===== config.mk =====
export PLATFORM = asap7
export DESIGN_NAME = sqr_dds_gen
export DESIGN_NICKNAME = d
export VERILOG_FILES = /design/src/rtl/sqr_gen_pkg.sv /design/src/rtl/sqr_chan.sv /design/src/rtl/sqr_dds_gen.sv
export SDC_FILE = /design/constraint.sdc
export NUM_CORES = 1
export LEC_CHECK = 0
export ABC_CLOCK_PERIOD_IN_PS = 870
export BUFFER_PORTS_ARGS = -buffer_cell BUFx2_ASAP7_75t_R
export CAP_MARGIN = 20
export CORE_UTILIZATION = 61
export CORNER = BC
export DETAILED_ROUTE_END_ITERATION = 8
export PLACE_DENSITY = 0.81
export SYNTH_ARGS = -nofsm -noshare
export SYNTH_HDL_FRONTEND = slang
export SYNTH_HIERARCHICAL = 1
export SYNTH_MINIMUM_KEEP_SIZE = 0
export SYNTH_SLANG_ARGS = --single-unit
export TNS_END_PERCENT = 1

===== constraint.sdc =====
# times in ps, capacitances in fF
create_clock -name clk -period 870 [get_ports clk]
set_clock_uncertainty 20 [all_clocks]
set_input_delay 130.5 -clock clk [delete_from_list [all_inputs] [get_ports clk]]
set_output_delay 130.5 -clock clk [all_outputs]
set_load 5 [all_outputs]

===== src/rtl/sqr_gen_pkg.sv =====
// Shared constants, reset defaults and the configuration record for the DDS square generator.
// Config fields are sized for the largest supported build (ACC_W<=32, PHASE_W/AMP_W<=16, NCH<=8).
package sqr_gen_pkg;

    localparam int CFG_MAX_NCH    = 8;
    localparam int CFG_FREQ_MAX_W = 32;
    localparam int CFG_RES_MAX_W  = 16;

    typedef struct packed {
        logic [CFG_FREQ_MAX_W-1:0]                  freq;
        logic [CFG_RES_MAX_W-1:0]                   duty;
        logic [CFG_RES_MAX_W-1:0]                   amp;
        logic [CFG_MAX_NCH-1:0][CFG_RES_MAX_W-1:0]  phase;
    } sqr_cfg_t;

    // DAC midscale for a given word width.
    function automatic logic [31:0] mid_of(input int dac_w);
        return 32'(1) << (dac_w - 1);
    endfunction

    // Power-on configuration: stopped, 50% duty, zero amplitude, no phase offsets.
    function automatic sqr_cfg_t cfg_reset(input int phase_w);
        sqr_cfg_t c;
        c      = '0;
        c.duty = CFG_RES_MAX_W'(1) << (phase_w - 1);
        return c;
    endfunction

endpackage


===== src/rtl/sqr_chan.sv =====
// One output channel: stage 1 phase-offset compare against duty, stage 2 DAC level select.
module sqr_chan
    import sqr_gen_pkg::*;
#(
    parameter int PHASE_W = 8,
    parameter int DAC_W   = 14
) (
    input  logic               clk,
    input  logic               rst_n,
    input  logic               i_en,
    input  logic [PHASE_W-1:0] i_acc_top,
    input  logic [PHASE_W-1:0] i_phase,
    input  logic [PHASE_W-1:0] i_duty,
    input  logic [DAC_W-1:0]   i_half,
    output logic [DAC_W-1:0]   o_da
);

    localparam logic [DAC_W-1:0] MID = DAC_W'(mid_of(DAC_W));

    logic [PHASE_W-1:0] w_p;
    logic               r_hi;
    logic               r_vld;

    assign w_p = i_acc_top + i_phase;

    // r_vld keeps the flushed stage-1 slot from producing a level right after enable.
    always_ff @(posedge clk or negedge rst_n) begin
        if (!rst_n) begin
            r_hi  <= 1'b0;
            r_vld <= 1'b0;
            o_da  <= '0;
        end else if (!i_en) begin
            r_hi  <= 1'b0;
            r_vld <= 1'b0;
            o_da  <= '0;
        end else begin
            r_hi  <= (w_p < i_duty);
            r_vld <= 1'b1;
            if (r_vld) begin
                o_da <= r_hi ? (MID + i_half) : (MID - i_half);
            end else begin
                o_da <= '0;
            end
        end
    end

endmodule


===== src/rtl/sqr_dds_gen.sv =====
// N-channel DDS square/pulse generator: shared phase accumulator, per-channel phase offsets.
// Define SQR_CFG_SHADOW_EN to defer config updates to the next accumulator wrap.
module sqr_dds_gen
    import sqr_gen_pkg::*;
#(
    parameter int NCH     = 2,
    parameter int ACC_W   = 32,
    parameter int FREQ_W  = 24,
    parameter int PHASE_W = 8,
    parameter int AMP_W   = 8,
    parameter int DAC_W   = 14
) (
    input  logic                   clk,
    input  logic                   rst_n,
    input  logic                   en,
    input  logic                   cfg_we,
    input  logic [FREQ_W-1:0]      freq,
    input  logic [PHASE_W-1:0]     duty,
    input  logic [AMP_W-1:0]       amp,
    input  logic [NCH*PHASE_W-1:0] phase,
    output logic                   cfg_ack,
    output logic                   sync,
    output logic [NCH*DAC_W-1:0]   da_out
);

    localparam int               PROD_W = DAC_W + AMP_W;
    localparam logic [DAC_W-1:0] MID_M1 = DAC_W'(mid_of(DAC_W) - 32'd1);

    sqr_cfg_t           w_new_cfg;
    sqr_cfg_t           r_act;
    logic [ACC_W-1:0]   r_acc;
    logic [ACC_W-1:0]   w_acc_sum;
    logic               w_carry;
    logic               r_wrap;
    logic               r_sync1;
    logic [PROD_W-1:0]  w_prod;
    logic [DAC_W-1:0]   w_half;

    always_comb begin
        w_new_cfg      = '0;
        w_new_cfg.freq = CFG_FREQ_MAX_W'(freq);
        w_new_cfg.duty = CFG_RES_MAX_W'(duty);
        w_new_cfg.amp  = CFG_RES_MAX_W'(amp);
        for (int c = 0; c < NCH; c++) begin
            w_new_cfg.phase[c] = CFG_RES_MAX_W'(phase[c*PHASE_W +: PHASE_W]);
        end
    end

    assign {w_carry, w_acc_sum} = {1'b0, r_acc} + {1'b0, r_act.freq[ACC_W-1:0]};

    // r_wrap travels with the accumulator value so sync lines up with that sample at da_out.
    always_ff @(posedge clk or negedge rst_n) begin
        if (!rst_n) begin
            r_acc   <= '0;
            r_wrap  <= 1'b0;
            r_sync1 <= 1'b0;
            sync    <= 1'b0;
        end else if (!en) begin
            r_acc   <= '0;
            r_wrap  <= 1'b0;
            r_sync1 <= 1'b0;
            sync    <= 1'b0;
        end else begin
            r_acc   <= w_acc_sum;
            r_wrap  <= w_carry;
            r_sync1 <= r_wrap;
            sync    <= r_sync1;
        end
    end

`ifdef SQR_CFG_SHADOW_EN
    sqr_cfg_t r_shd;
    logic     r_pend;
    logic     w_load;
    logic     w_cfg_unused;

    // A write landing on the wrap edge is not pending yet, so it waits for the following wrap.
    assign w_load = r_pend & (w_carry | ~en);

    always_ff @(posedge clk or negedge rst_n) begin
        if (!rst_n) begin
            r_act   <= cfg_reset(PHASE_W);
            r_shd   <= cfg_reset(PHASE_W);
            r_pend  <= 1'b0;
            cfg_ack <= 1'b0;
        end else begin
            if (w_load) begin
                r_act <= r_shd;
            end
            if (cfg_we) begin
                r_shd <= w_new_cfg;
            end
            r_pend  <= cfg_we | (r_pend & ~w_load);
            cfg_ack <= w_load;
        end
    end

    assign w_cfg_unused = ^{r_act, r_shd};
`else
    logic w_cfg_unused;

    always_ff @(posedge clk or negedge rst_n) begin
        if (!rst_n) begin
            r_act   <= cfg_reset(PHASE_W);
            cfg_ack <= 1'b0;
        end else begin
            if (cfg_we) begin
                r_act <= w_new_cfg;
            end
            cfg_ack <= cfg_we;
        end
    end

    assign w_cfg_unused = ^r_act;
`endif

    // Half-swing rounded to nearest: full-scale amp gives levels 16351/33 on a 14-bit DAC.
    assign w_prod = PROD_W'(MID_M1) * PROD_W'(r_act.amp[AMP_W-1:0])
                  + (PROD_W'(1) << (AMP_W - 1));
    assign w_half = w_prod[PROD_W-1:AMP_W];

    generate
        for (genvar gi = 0; gi < NCH; gi++) begin : g_chan
            sqr_chan #(
                .PHASE_W (PHASE_W),
                .DAC_W   (DAC_W)
            ) u_chan (
                .clk       (clk),
                .rst_n     (rst_n),
                .i_en      (en),
                .i_acc_top (r_acc[ACC_W-1 -: PHASE_W]),
                .i_phase   (r_act.phase[gi][PHASE_W-1:0]),
                .i_duty    (r_act.duty[PHASE_W-1:0]),
                .i_half    (w_half),
                .o_da      (da_out[gi*DAC_W +: DAC_W])
            );
        end
    endgenerate

endmodule


==> Yosys cells after proc, flatten, opt, wreduce, memory -nomap -nowiden <==
Index checks and enable logic that the tools add are counted.
{ "classes": {"add_sub_neg": 6, "n_mul": 1, "magnitude_cmp": 2, "muxes": 13} }
{ "op_table": {"columns": ["cell", "count"], "rows": [
  ["14-bit 2-to-1 mux", 6],
  ["32-bit by 24-bit adder with 33-bit output", 1],
  ["32-bit 2-to-1 mux", 1],
  ["21-bit by 8-bit adder with 22-bit output, second input constant", 1],
  ["13-bit by 8-bit multiplier with 21-bit output, first input constant", 1],
  ["8-bit adder", 2],
  ["8-bit less-than comparator", 2],
  ["14-bit adder, first input constant", 1],
  ["14-bit subtractor, first input constant", 1],
  ["1-bit 2-to-1 mux", 6]
]} }
{ "totals": {"register_bits": 123, "in_bits": 60, "output_inout_bits": 30, "word_cells": 37} }

==> Depth between registers and ports, before layout <==
Gate-level depths: netlist of run 1.
{ "depth": {"word_depth": 6, "mapped_depth": 21, "ltp_nobuf": 19} }

==> By module <==
The synthesis of run 1 kept the hierarchy.
{ "modules_own_cells": {"columns": ["module", "n_inst", "cells_per_inst", "area_per_inst_um2", "seq_area_each_um2"], "rows": [
  ["sqr_dds_gen", 1, 712, 98.502, 34.875],
  ["sqr_chan", 2, 148, 20.135, 6.065]
]} }

==> Worst setup path before layout of run 1 <==
OpenSTA, ideal clock, no wires.
{ "synth_path": {"path_kind": "register to register", "from": "register r_act[130] in the netlist's numbering", "to": "register g_chan[0].u_chan.o_da[13]", "setup_ps": 14.8, "arrival_time_ps": 598.7, "required_time_ps": 835.2, "setup_slack_ps": 236.5, "stages_incl_launch_ff": 18, "n_path_buf": 1, "period_less_slack_ps": 633.5, "path_cell_list": "DFFASRHQNx1 > FAx1 > BUFx2 > AND2x2 > FAx1 > FAx1 > INVx1 > OAI21x1 > AOI221x1 > OR4x1 > OA211x2 > OR5x1 > OR5x1 > OR3x1 > OR2x2 > OA21x2 > XOR2x2 > NOR2x2"} }
{ "synth_via": {"elab_chain_len": 6, "elab_cells_between_ends": 7, "cone_classes": "add/sub: 3; mul: 1; mux: 3"} }
{ "synth_rtl": {"columns": ["item", "line", "rtl"], "rows": [
  ["from (decl)", "sqr_dds_gen.sv:30", "sqr_cfg_t r_act;"],
  ["from (signal assigned)", "sqr_dds_gen.sv:104", "r_act <= cfg_reset(PHASE_W);"],
  ["from (signal assigned)", "sqr_dds_gen.sv:108", "r_act <= w_new_cfg;"],
  ["13-bit by 8-bit multiplier with 21-bit output (*)", "sqr_dds_gen.sv:118", "assign w_prod = PROD_W'(MID_M1) * PROD_W'(r_act.amp[AMP_W-1:0])"],
  ["21-bit by 8-bit adder with 22-bit output (*)", "sqr_dds_gen.sv:119", "+ (PROD_W'(1) << (AMP_W - 1));"],
  ["via w_prod[10]", "sqr_dds_gen.sv:36", "logic [PROD_W-1:0] w_prod;"],
  ["14-bit subtractor or 14-bit adder (tied branches)", "sqr_chan.sv:40", "o_da <= r_hi ? (MID + i_half) : (MID - i_half);"],
  ["14-bit 2-to-1 mux (*)", "sqr_chan.sv:40", null],
  ["14-bit 2-to-1 mux (*)", "sqr_chan.sv:39", "if (r_vld) begin"],
  ["14-bit 2-to-1 mux (*)", "sqr_chan.sv:32", "end else if (!i_en) begin"],
  ["to (signal assigned)", "sqr_chan.sv:40", null],
  ["to (decl)", "sqr_chan.sv:15", "output logic [DAC_W-1:0] o_da"]
]} }
The timed path passes the listed nets; every way through them passes the cells marked *.
A chain may end at the register's enable or synchronous reset.

==> Final worst setup path of run 1 <==
{ "layout_path": {"from": "register r_act[131] in the netlist's numbering", "to": "register g_chan[1].u_chan.o_da[13]"} }
{ "layout_via": {"elab_chain_len": 6, "elab_cells_between_ends": 7, "cone_classes": "add/sub: 3; mul: 1; mux: 3"} }
{ "layout_rtl": {"columns": ["item", "line"], "rows": [
  ["13-bit by 8-bit multiplier with 21-bit output (*)", "sqr_dds_gen.sv:118"],
  ["21-bit by 8-bit adder with 22-bit output (*)", "sqr_dds_gen.sv:119"],
  ["via w_prod[10]", "sqr_dds_gen.sv:36"],
  ["14-bit subtractor or 14-bit adder (tied branches)", "sqr_chan.sv:40"],
  ["14-bit 2-to-1 mux (*)", "sqr_chan.sv:40"],
  ["14-bit 2-to-1 mux (*)", "sqr_chan.sv:39"],
  ["14-bit 2-to-1 mux (*)", "sqr_chan.sv:32"],
  ["to (signal assigned)", "sqr_chan.sv:40"],
  ["to (decl)", "sqr_chan.sv:15"]
]} }
Marked as above.

==> summary.md, run 1 <==
| Metric | Value |
|---|---|
| WHS | roughly 13 ps |
| Synth Warn # | 34 |
| Switching power | 0.6034 mW |
| Critical path's largest stage delay | a little over 80 ps |
| Crit-path cells | FAx1 -> BUFx3 -> INVx2 -> FAx1 -> FAx1 -> FAx1 -> INVx1 -> OAI21x1 -> AOI221x1 -> OR4x1 -> OA211x2 -> OR5x1 -> OR5x1 -> OR3x1 -> OR2x2 -> OA21x2 -> XOR2x2 -> NOR2x2 |
| Drt wl/cell | approximately 1.7 µm |
| IO Port Bufs | 89 |
| Total power | 1.511 mW |
| Post-CTS resize count | 0 |
| Post-synth top area cell | DFFASRHQNx1 |
| Syn avg cell area | about 0.14 µm² |
| Die Width | around 17 µm |
| Achievable frequency | 1450 MHz |
| Layout net count | 1291 |
| Mapped Cells | 1008 |
| Number of global-route vias before repair | 8492 |
| # clock sinks | 124 |
| Synth top area cells | DFFASRHQNx1 34%, XNOR2x2 8.3%, NOR2x1 6.2% |
| Outcome | completed |
| # setup viols final | 0 |
| Period minus WS final | 689.4 ps |
| Vias | between 9000 and 10000 |
| Placer Congestion | 0.5832 |
| Worst slack, placed | 189.0 ps |
| Via/cell ratio | around 6.7 |
| Share of post-route cells with drive strength above 1 | 38.56% |
| Count of cell types in the netlist | 51 |
| Synth top area share | roughly 34% |
| Synth async-reset ratio | 100.0% |
| CTS tree | built |
| Post-Route WL | roughly 2300 µm |
| Die area | 291.8 µm² |
| Synth Register Bits | approximately 120 |
| Switching share of power | between 30% and 40% |
| Period Utilization, post-route | about 79% |
| Clock Power Share | 15.7% |
| Unrepaired setup endpoints after global routing | false |
| Worst VDD drop | 0.004220 V |
| Setup slack after layout | 180.6 ps |
| Mapped cell area | about 140 µm² |
| Relative slew slack | 53.67% |
| Die H | about 17 µm |
| Hold/Removal Path Class | flip-flop to flip-flop |
| Ant diodes | 0 |
| Pin count of the biggest net entering global routing | 75 |
| Final Hold Fails | 0 |
| Post-Route Setup TNS | 0 ps |
| Gr ovfl total | 0 |
| GRT Util Overall | 10.02% |
| Htree depth | 4 |
| Post-DP HPWL | 1763 µm |
| Critical Path RT | approximately 890 ps |
| Boundary Pins | 90 |
| Detailed Routing Iterations Pass 1 | 3 |
| Worst path most repeated cell | FAx1 |
| Post-CTS Hold Fix Bufs | 0 |
| Post-Layout Cell Count | 1334 |
| Worst Path Class, Setup | flip-flop to flip-flop |
| CP Max Fanout | 34 |
| Area Growth Syn to Fin | 13.07% |
| CTS clock-pin slew for the worst setup and hold paths | 12 ps |
| Placed Cells incl. Taps | 1301 |
| Max-cap viol count | 0 |
| Most used DFF post-synth | DFFASRHQNx1 |
| Routed Antenna Nets | 0 |
| Clock root cell | BUFx4 |
| Max Buffers Root-to-Sink | 2 |
| Power Internal | between 0.9 and 1 mW |
| Total core area | approximately 220 µm² |
| Post-CTS setup buffer count | 0 |
| 1st-iter DRT viols | 283 |
| Initial Utilization | approximately 62% |
| Seq/Total Area, Yosys | 33.87% |
| Power share of the combinational group | 66.7% |
| Inserted Clock Buffers | 17 |
| WP data arrival | 714 ps |
| Clock Latency Late Sink | between 60 and 70 ps |
| Slew Viols, Final | 0 |
| # DRC | 0 |
| Pwr Density | 9630 nW/µm² |
| Seq pwr share | 17.7% |
| CP max-delay cell | DFFASRHQNx1 |
| First-pass GRT wire length | 3882 µm |
| Measured slew at the worst slew-check pin | 148.2 ps |
| Site row count | 55 |
| CP Launch Type | flip-flop |
| Critical path capture point type | flip-flop |
| Pleak | roughly 90 nW |
synth_stat cells (23+ instances only):
library cell,count
AND2x2,72
AND3x1,25
AO21x1,83
BUFx2,24
DFFASRHQNx1,124
INVx1,104
MAJx2,29
NAND2x1,47
NOR2x1,99
OA21x2,48
OR2x2,44
OR3x1,23
XNOR2x2,72
XOR2x2,43
kinds of logic after synthesis:
group | synth area share, %
buffers and inverters | 5.316
DFF | 33.87
and+or+nand+nor | 22.88
xor gates and xnor gates | 14.55
other | 0.1261
AOI/OAI and AO/OA | 17.57
adders and majority gates | 5.684
sequential cells by signal, summed over array words and instances (netlist names):
name                 cells
r_acc                   32
r_sync1                  1
g_chan.u_chan/r_vld      2
sync                     1
r_act                   56
g_chan.u_chan/r_hi       2
r_wrap                   1
g_chan.u_chan/o_da      28
cfg_ack                  1
layout by cell type (no fill, tap or decap), drive strengths merged, types with 2 or more instances in the layout:
cell type	n
TIEHI	124
INV	114
OA211	12
AO221	7
OAI21	21
XNOR2	80
AO33	2
AOI22	2
OR4	4
OAI22	6
OA21	48
AND2	73
AO211	2
DFFASRHQN	124
XOR2	45
AOI211	2
OR3	23
AO22	3
AO21	85
OA31	3
AND3	25
OA221	3
NAND2	48
AO222	2
NOR2	102
MAJ	29
BUF	118
OR2	44
OR5	7
AOI21	14
AO32	4
TIELO	2
FA	20
AND4	16
AND5	5
area by class of cell:
cell class / count / area, µm²
Fill cell: 1200 / 66.02
Timing Repair Buffer: 94 / 7.188
Sequential cell: 124 / 47.01
Multi-Input combinational cell: 742 / 84.21
Inverter: 106 / 4.666
Clock inverter: 8 / 0.6707
Tap cell: 110 / 3.208
Clock buffer: 24 / 4.447
Tie cell: 126 / 5.511
worst paths after layout:
check,startpoint,cells past startpoint,slack (ps),endpoint
hold / removal,r_wrap,1,13,r_sync1
hold reg to reg,r_wrap,1,13,r_sync1
setup reg to reg,r_act[131],18,181,g_chan[1].u_chan/o_da[13]
min in group asynchronous,rst_n,1,52,r_act[145]
setup / recovery,r_act[131],18,181,g_chan[1].u_chan/o_da[13]
max in group asynchronous,rst_n,3,630,g_chan[0].u_chan/r_vld
per-layer routing:
| metal | GRT usage (%) | up-vias | routed length, µm | part of all wire, % |
|---|---|---|---|---|
| M1 | - | 3573 | - | - |
| M2 | 23.89 | 4964 | 887 | 38 |
| M3 | 20.26 | 420 | 1162 | 50 |
| M4 | 2.729 | 46 | 207 | 9.0 |
| M5 | 2.219 | 0 | 52 | 2.3 |
| M6 | 0 | 0 | 0 | 0 |
| M7 | 0 | - | 0 | 0 |
power by group through the flow:
stage | clock network [mW] | logic (mW) | registers (mW)
after floorplan | 0 | 0.928 | 0.261
after global placement | 0 | 0.998 | 0.270
after detailed placement | 0 | 1.00 | 0.271
after CTS | 0.239 | 1.01 | 0.267
after global routing | 0.245 | 1.05 | 0.270
final | 0.237 | 1.01 | 0.267
metrics by stage:
step                utilization [%]  cell area (µm²)
finish                        70.39            156.9
global placement              67.95            151.5
floorplan                         -            144.1
CTS                           70.24            156.6
global route                  70.39            156.9
detailed placement            67.95            151.5
critical path: cells and delay by family, from the launching register on:
| family | cells | cell delay, ps |
|---|---|---|
| AND/OR/NAND/NOR | 6 | 175 |
| adder cells (fa/ha/maj) | 4 | 189 |
| XOR/XNOR | 1 | 22 |
| AO/OA/AOI/OAI | 4 | 106 |
| flip-flops | 1 | 82 |
| buffers and inverters | 3 | 67 |
Power figures use the tool's default switching activity.
==> inputs of run 2 (changes only) <==
- ABC_CLOCK_PERIOD_IN_PS: 870 -> 650
- clock period: 870 -> 650 ps (I/O delays scaled with it)
==> run 2 against run 1 <==
Non-clock buffer count grew 14. Critical endpoint is now g_chan[0].u_chan/o_da[13]. Register-to-register slack lost 160 ps. Power increased by 38%. Largest power group unchanged. Core utilization increased by 1.1 points. Via count increased by 3.2%. Sequential power up 31%. First-iteration DRC count down 24%. Count of clock-buffer cells in the layout is the same. Worst hold slack worse by 1.1 ps.
==> summary.md, run 2 (same netlist as run 1, synthesis figures left out) <==
| Metric | Value |
|---|---|
| Die H | about 17 µm |
| # setup viols final | 0 |
| CTS clock-pin slew for the worst setup and hold paths | around 13 ps |
| WP data arrival | 653 ps |
| # DRC | 0 |
| CTS tree | built |
| Max Buffers Root-to-Sink | 2 |
| Post-Route WL | 2373 µm |
| Total core area | 222.9 µm² |
| M4 WL | 223 µm |
| Outcome | completed |
| Die Width | 17.08 µm |
| Critical path capture point type | flip-flop |
| M2 wire length | ~900 µm |
| Via/cell ratio | 6.887 |
| Final Util | 71.44% |
| Detailed Routing Iterations Pass 1 | 4 |
| Largest regs | r_act (56), r_acc (32), g_chan.u_chan/o_da (28) |
| Clock Latency Late Sink | 63 ps |
| Share of post-route cells with drive strength above 1 | 39.39% |
| Inserted Clock Buffers | 17 |
| Final instance area | between 150 and 200 µm² |
| 1st-iter DRT viols | 215 |
| Hold wc startpoint | r_sync1 |
| Initial Utilization | 62.25% |
| Post-DP HPWL | around 1800 µm |
| Worst r2r src | r_act[131] |
| Crit-path cells | BUFx3 -> FAx1 -> FAx1 -> INVx1 -> FAx1 -> FAx1 -> INVx1 -> OAI21x1 -> AOI221x1 -> OR4x2 -> OA211x2 -> OR5x1 -> OR5x1 -> OR3x1 -> OR2x2 -> OA21x2 -> XOR2x2 -> NOR2x2 |
| Worst path most repeated cell | FAx1 |
| CP max-delay cell | FAx1 |
| Ant diodes | 0 |
| Clock root cell | BUFx4 |
| GRT Util Overall | 10.30% |
| Routed Antenna Nets | 0 |
| Vias | 9291 |
| Hold Path End | sync |
| Worst reg2reg setup slack | roughly 24 ps |
| Top reg by flops | r_act |
| Most frequent cells in the layout | 124 x DFFASRHQNx1, 124 x TIEHIx1, 104 x INVx1 |
| Period Utilization, post-route | 96.31% |
| IO Port Bufs | roughly 90 |
| Final Hold Fails | 0 |
| Worst Path Class, Setup | flip-flop to flip-flop |
| Unrepaired setup endpoints after global routing | false |
| CP Max Fanout | 11 |
| Drt wl/cell | 1.759 µm |
| Number of global-route vias before repair | roughly 8600 |
| Pin count of the biggest net entering global routing | 71 |
| DP Area | 152.8 µm² |
| Max-cap viol count | 0 |
| Critical path's largest stage delay | 58 ps |
| Layout net count | 1306 |
| M3 wire length | 1195 µm |
| Placer Congestion | 0.5929 |
| Worst VDD drop | 0.005218 V |
| Boundary Pins | 90 |
| Max reg flops | between 50 and 60 |
| Relative slew slack | 44.49% |
| Reg-to-Reg End | g_chan[0].u_chan/o_da[13] |
| Site row count | 55 |
| # clock sinks | 124 |
| CP Launch Type | flip-flop |
| Gr ovfl total | 0 |
| Placed Cells incl. Taps | about 1300 |
| Critical Path RT | slightly below 700 ps |
| Period minus WS final | 626.0 ps |
| Reg2Reg Depth | 18 |
| Area Growth Syn to Fin | 14.76% |
| Pleak | roughly 90 nW |
| Die area | 291.8 µm² |
| Pwr Density | 13060 nW/µm² |
| First-pass GRT wire length | 3946 µm |
| Achievable frequency | approximately 1600 MHz |
| Measured slew at the worst slew-check pin | 177.6 ps |
| Slew Viols, Final | 0 |
| Post-CTS Hold Fix Bufs | 0 |
| Htree depth | 4 |
| Hold/Removal Path Class | flip-flop to flip-flop |
| Hold path depth | 1 |
| Post-Layout Cell Count | 1349 |
## run 2: cell count changes in the layout (fill, tap and decap cells not counted), moves of 2 or more
| cell | previous run | this run |
|---|---|---|
| BUFx12 | 1 | 5 |
| BUFx2 | 89 | 87 |
| BUFx3 | 6 | 20 |
| BUFx8 | 4 | 2 |
| INVx3 | 5 | 1 |
| INVx4 | 0 | 2 |
## run 2: critical path: cells and delay by family (launching register included)
kind	cells	cell delay, ps
AO/OA/AOI/OAI	4	82
adder cells (fa/ha/maj)	4	200
AND/OR/NAND/NOR	6	173
buffers and inverters	3	62
XOR/XNOR	1	21
flip-flops	1	49
## run 2: power by group
part / internal, mW / leakage [nW] / total (mW) / switching [mW]
Combinational: 0.739 / 72.6 / 1.38 / 0.637
Clock: 0.219 / 5.29 / 0.352 / 0.132
Sequential: 0.298 / 13.8 / 0.351 / 0.0538
## run 2: how the worst max path moves through the flow
stage,slack [ps],from,endpoint
CTS,23,r_act[131],g_chan[0].u_chan/o_da[13]
global placement,-9,r_act[131],g_chan[0].u_chan/o_da[13]
floorplan,16,r_act[130],g_chan[0].u_chan/o_da[13]
global route,3,r_act[131],g_chan[0].u_chan/o_da[13]
finish,24,r_act[131],g_chan[0].u_chan/o_da[13]
detailed placement,-18,r_act[131],g_chan[0].u_chan/o_da[13]
## run 2: what timing repair did
item / in CTS / in global routing
setup buffers: 2 / 1
pin swaps: 1 / 3
gates cloned: 0 / 1
resized for setup: 0 / 1
endpoints found under the setup margin: 6 / 2
## run 2: final cells by class
cell class                 instances  area (µm²)
multi-input combinational        743       84.35
fill                            1145       63.67
sequential                       124       47.01
timing repair buffer             108       8.413
tie                              126       5.511
clock buffer                      24       4.884
inverter                         106       4.666
tap                              110       3.208
clock inverter                     8       1.225
## run 2: layer usage
layer,vias up,track usage (%),part of all wire [%]
M5,0,2.106,2.1
M4,67,3.002,9.4
M7,-,0,0
M6,0,0,0
M3,460,21.06,50
M1,3605,-,-
M2,5159,24.26,38
## run 2: through the flow
stage	setup WS [ps]	power, mW	hold WS [ps]	TNS (ps)
6_report	24.02	2.079	12.38	0
5_1_grt	2.756	2.151	13.28	0
4_1_cts	22.65	2.069	12.35	0
3_5_place_dp	-18.31	1.714	13.65	-60.10
3_3_place_gp	-8.791	1.705	14.35	-22.54
2_1_floorplan	16.49	1.591	12.61	0
==> inputs of run 3 (changes only) <==
- CORE_MARGIN: unset -> 0.75
- SETUP_SLACK_MARGIN: unset -> 10.0
==> run 3 against run 2 <==
Maximum frequency grew 1.3%. Critical path type unchanged. Global-route usage shrank 0.058 points. Largest cell class unchanged. Via count down 1.6%.
==> summary.md, run 3 (same netlist as run 1, synthesis figures left out) <==
| Metric | Value |
|---|---|
| Outcome | completed |
| CTS tree | built |
| Vias | 9138 |
| Post-Route WL | 2268 µm |
| Share of post-route cells with drive strength above 1 | 39.45% |
| GRT Util Overall | 10.25% |
| Switching share of power | 38.72% |
| Critical path's largest stage delay | around 55 ps |
| Htree depth | 4 |
| Detailed Routing Iterations Pass 1 | 4 |
| Inserted Clock Buffers | 17 |
| Site row count | 55 |
| Setup slack after layout | 31.97 ps |
| Switching power | 0.8152 mW |
| Pleak | 91.84 nW |
| M4 WL | 178 µm |
| Area of the multi-input gates | 84.21 µm² |
| CP max-delay cell | FAx1 |
| First-pass GRT wire length | between 3000 and 4000 µm |
| Post-Route Setup TNS | 0 ps |
| Crit path max-delay family | adder cells |
| Max-cap viol count | 0 |
| Worst VDD drop | ~0.0061 V |
| # setup viols final | 0 |
| Slew Viols, Final | 0 |
| Worst reg2reg setup slack | ~32 ps |
| Routed Antenna Nets | 0 |
| Clock Latency Late Sink | 67 ps |
| Total power | 2.105 mW |
| Critical Path Start | r_act[132] |
| Layout net count | 1309 |
| Final Hold Fails | 0 |
| M3 wire length | 1163 µm |
| Die H | 16.58 µm |
| Filler cells | roughly 1200 |
| Hold path depth | 1 |
| CP bufs+invs | 5 |
| Total core area | 223.7 µm² |
| Hold Path End | sync |
| Reg-to-Reg End | g_chan[1].u_chan/o_da[13] |
| Worst slack, placed | 3.177 ps |
| Final Util | a little under three quarters |
| Post-Layout Cell Count | 1352 |
| IO Port Bufs | between 80 and 90 |
| # DRC | 0 |
| WP data arrival | 647 ps |
| Worst r2r src | r_act[132] |
| Period Utilization, post-route | 95.08% |
| Relative slew slack | roughly half |
| Max reg flops | 56 |
| Placer Congestion | 0.5648 |
| Post-DP HPWL | 1735 µm |
| Clock Power Share | 16.6% |
| CP Max Fanout | 12 |
| Die Width | 16.58 µm |
| Critical path capture point type | flip-flop |
| Boundary Pins | 90 |
| Via/cell ratio | 6.759 |
| Power Internal | about 1.3 mW |
| Most frequent cells in the layout | 124 x DFFASRHQNx1, 124 x TIEHIx1, 104 x INVx1 |
| Top Metal Used | M5 |
| Worst Path Class, Setup | flip-flop to flip-flop |
| Clock root cell | BUFx4 |
| Worst path most repeated cell | FAx1 |
| Drt wl/cell | 1.678 µm |
| 1st-iter DRT viols | 235 |
| Pwr Density | 13230 nW/µm² |
| Largest regs | r_act (56), r_acc (32), g_chan.u_chan/o_da (28) |
| Reg2Reg Depth | 20 |
| CTS clock-pin slew for the worst setup and hold paths | 11 ps |
| Max Buffers Root-to-Sink | 2 |
| Number of global-route vias before repair | 8396 |
| Ant diodes | 0 |
| Gr ovfl total | 0 |
| Pin count of the biggest net entering global routing | 67 |
| Measured slew at the worst slew-check pin | around 160 ps |
| Initial Utilization | 62.03% |
| DP Area | around 150 µm² |
| Power share of the combinational group | 66.7% |
| Placed Cells incl. Taps | 1312 |
| # clock sinks | 124 |
| Area Growth Syn to Fin | 14.67% |
| Crit-path cells | BUFx3 -> FAx1 -> FAx1 -> INVx1 -> FAx1 -> FAx1 -> BUFx3 -> INVx1 -> OAI21x1 -> AOI221x1 -> OR4x1 -> OA211x2 -> BUFx6f -> OR5x1 -> OR5x1 -> OR3x1 -> OR2x2 -> OA21x2 -> XOR2x2 -> NOR2x2 |
| Top reg by flops | r_act |
| Unrepaired setup endpoints after global routing | false |
| Hold wc startpoint | r_sync1 |
| Achievable frequency | 1618 MHz |
| M2 wire length | 887 µm |
| Critical Path RT | roughly 680 ps |
| Period minus WS final | between 600 and 700 ps |
| Hold/Removal Path Class | flip-flop to flip-flop |
| CP Launch Type | flip-flop |
| Die area | roughly 270 µm² |
| WHS | 10.82 ps |
| Final instance area | roughly 160 µm² |
| Reg area | between 40 and 50 µm² |
| Seq pwr share | 16.7% |
## run 3: cell count changes in the layout (fill, tap and decap cells not counted), sizes merged
| cell | delta |
|---|---|
| CKINVDC | -2 |
| INV | -1 |
| BUF | +7 |
| OA211 | -1 |
## run 3: metal layers
layer | track usage (%) | vias to the layer above
M1 | - | 3604
M3 | 21.24 | 446
M7 | 0 | -
M6 | 0 | 0
M4 | 2.612 | 49
M2 | 24.05 | 5039
M5 | 2.066 | 0
## run 3: repair_timing
action                     CTS  global route
hold buffers                 0             0
pin swaps                    1             4
setup endpoints to repair    4             4
setup buffers                2             6
resized for setup            0             1
## run 3: area by class of cell
class,count,area share (%)
Multi-Input combinational cell,742,52.92
Sequential cell,124,29.54
Timing Repair Buffer,112,5.562
Tie cell,126,3.463
Clock buffer,27,3.271
Inverter,106,2.932
Tap cell,110,2.016
Clock inverter,5,0.2932
## run 3: power groups by stage
stage,Sequential (mW),Combinational [mW],Clock [mW]
after floorplan,0.349,1.24,0
after global placement,0.356,1.34,0
after detailed placement,0.357,1.35,0
after CTS,0.353,1.36,0.351
after global routing,0.357,1.46,0.363
final,0.353,1.40,0.349
## run 3: how the worst max path moves through the flow
stage	endpoint	depth (start not counted)
floorplan	g_chan[0].u_chan/o_da[13]	17
global placement	g_chan[0].u_chan/o_da[13]	17
detailed placement	g_chan[1].u_chan/o_da[13]	17
CTS	g_chan[1].u_chan/o_da[13]	18
global route	g_chan[1].u_chan/o_da[13]	20
finish	g_chan[1].u_chan/o_da[13]	20
## run 3: worst register-to-register path, stage by stage (launching register included)
cell and delay (ps):
DFFASRHQNx1 46, BUFx3 28, FAx1 55, FAx1 41
INVx1 15, FAx1 47, FAx1 46, BUFx3 20
INVx1 9, OAI21x1 11, AOI221x1 13, OR4x1 36
OA211x2 37, BUFx6f 15, OR5x1 41, OR5x1 40
OR3x1 24, OR2x2 18, OA21x2 17, XOR2x2 21
NOR2x2 7
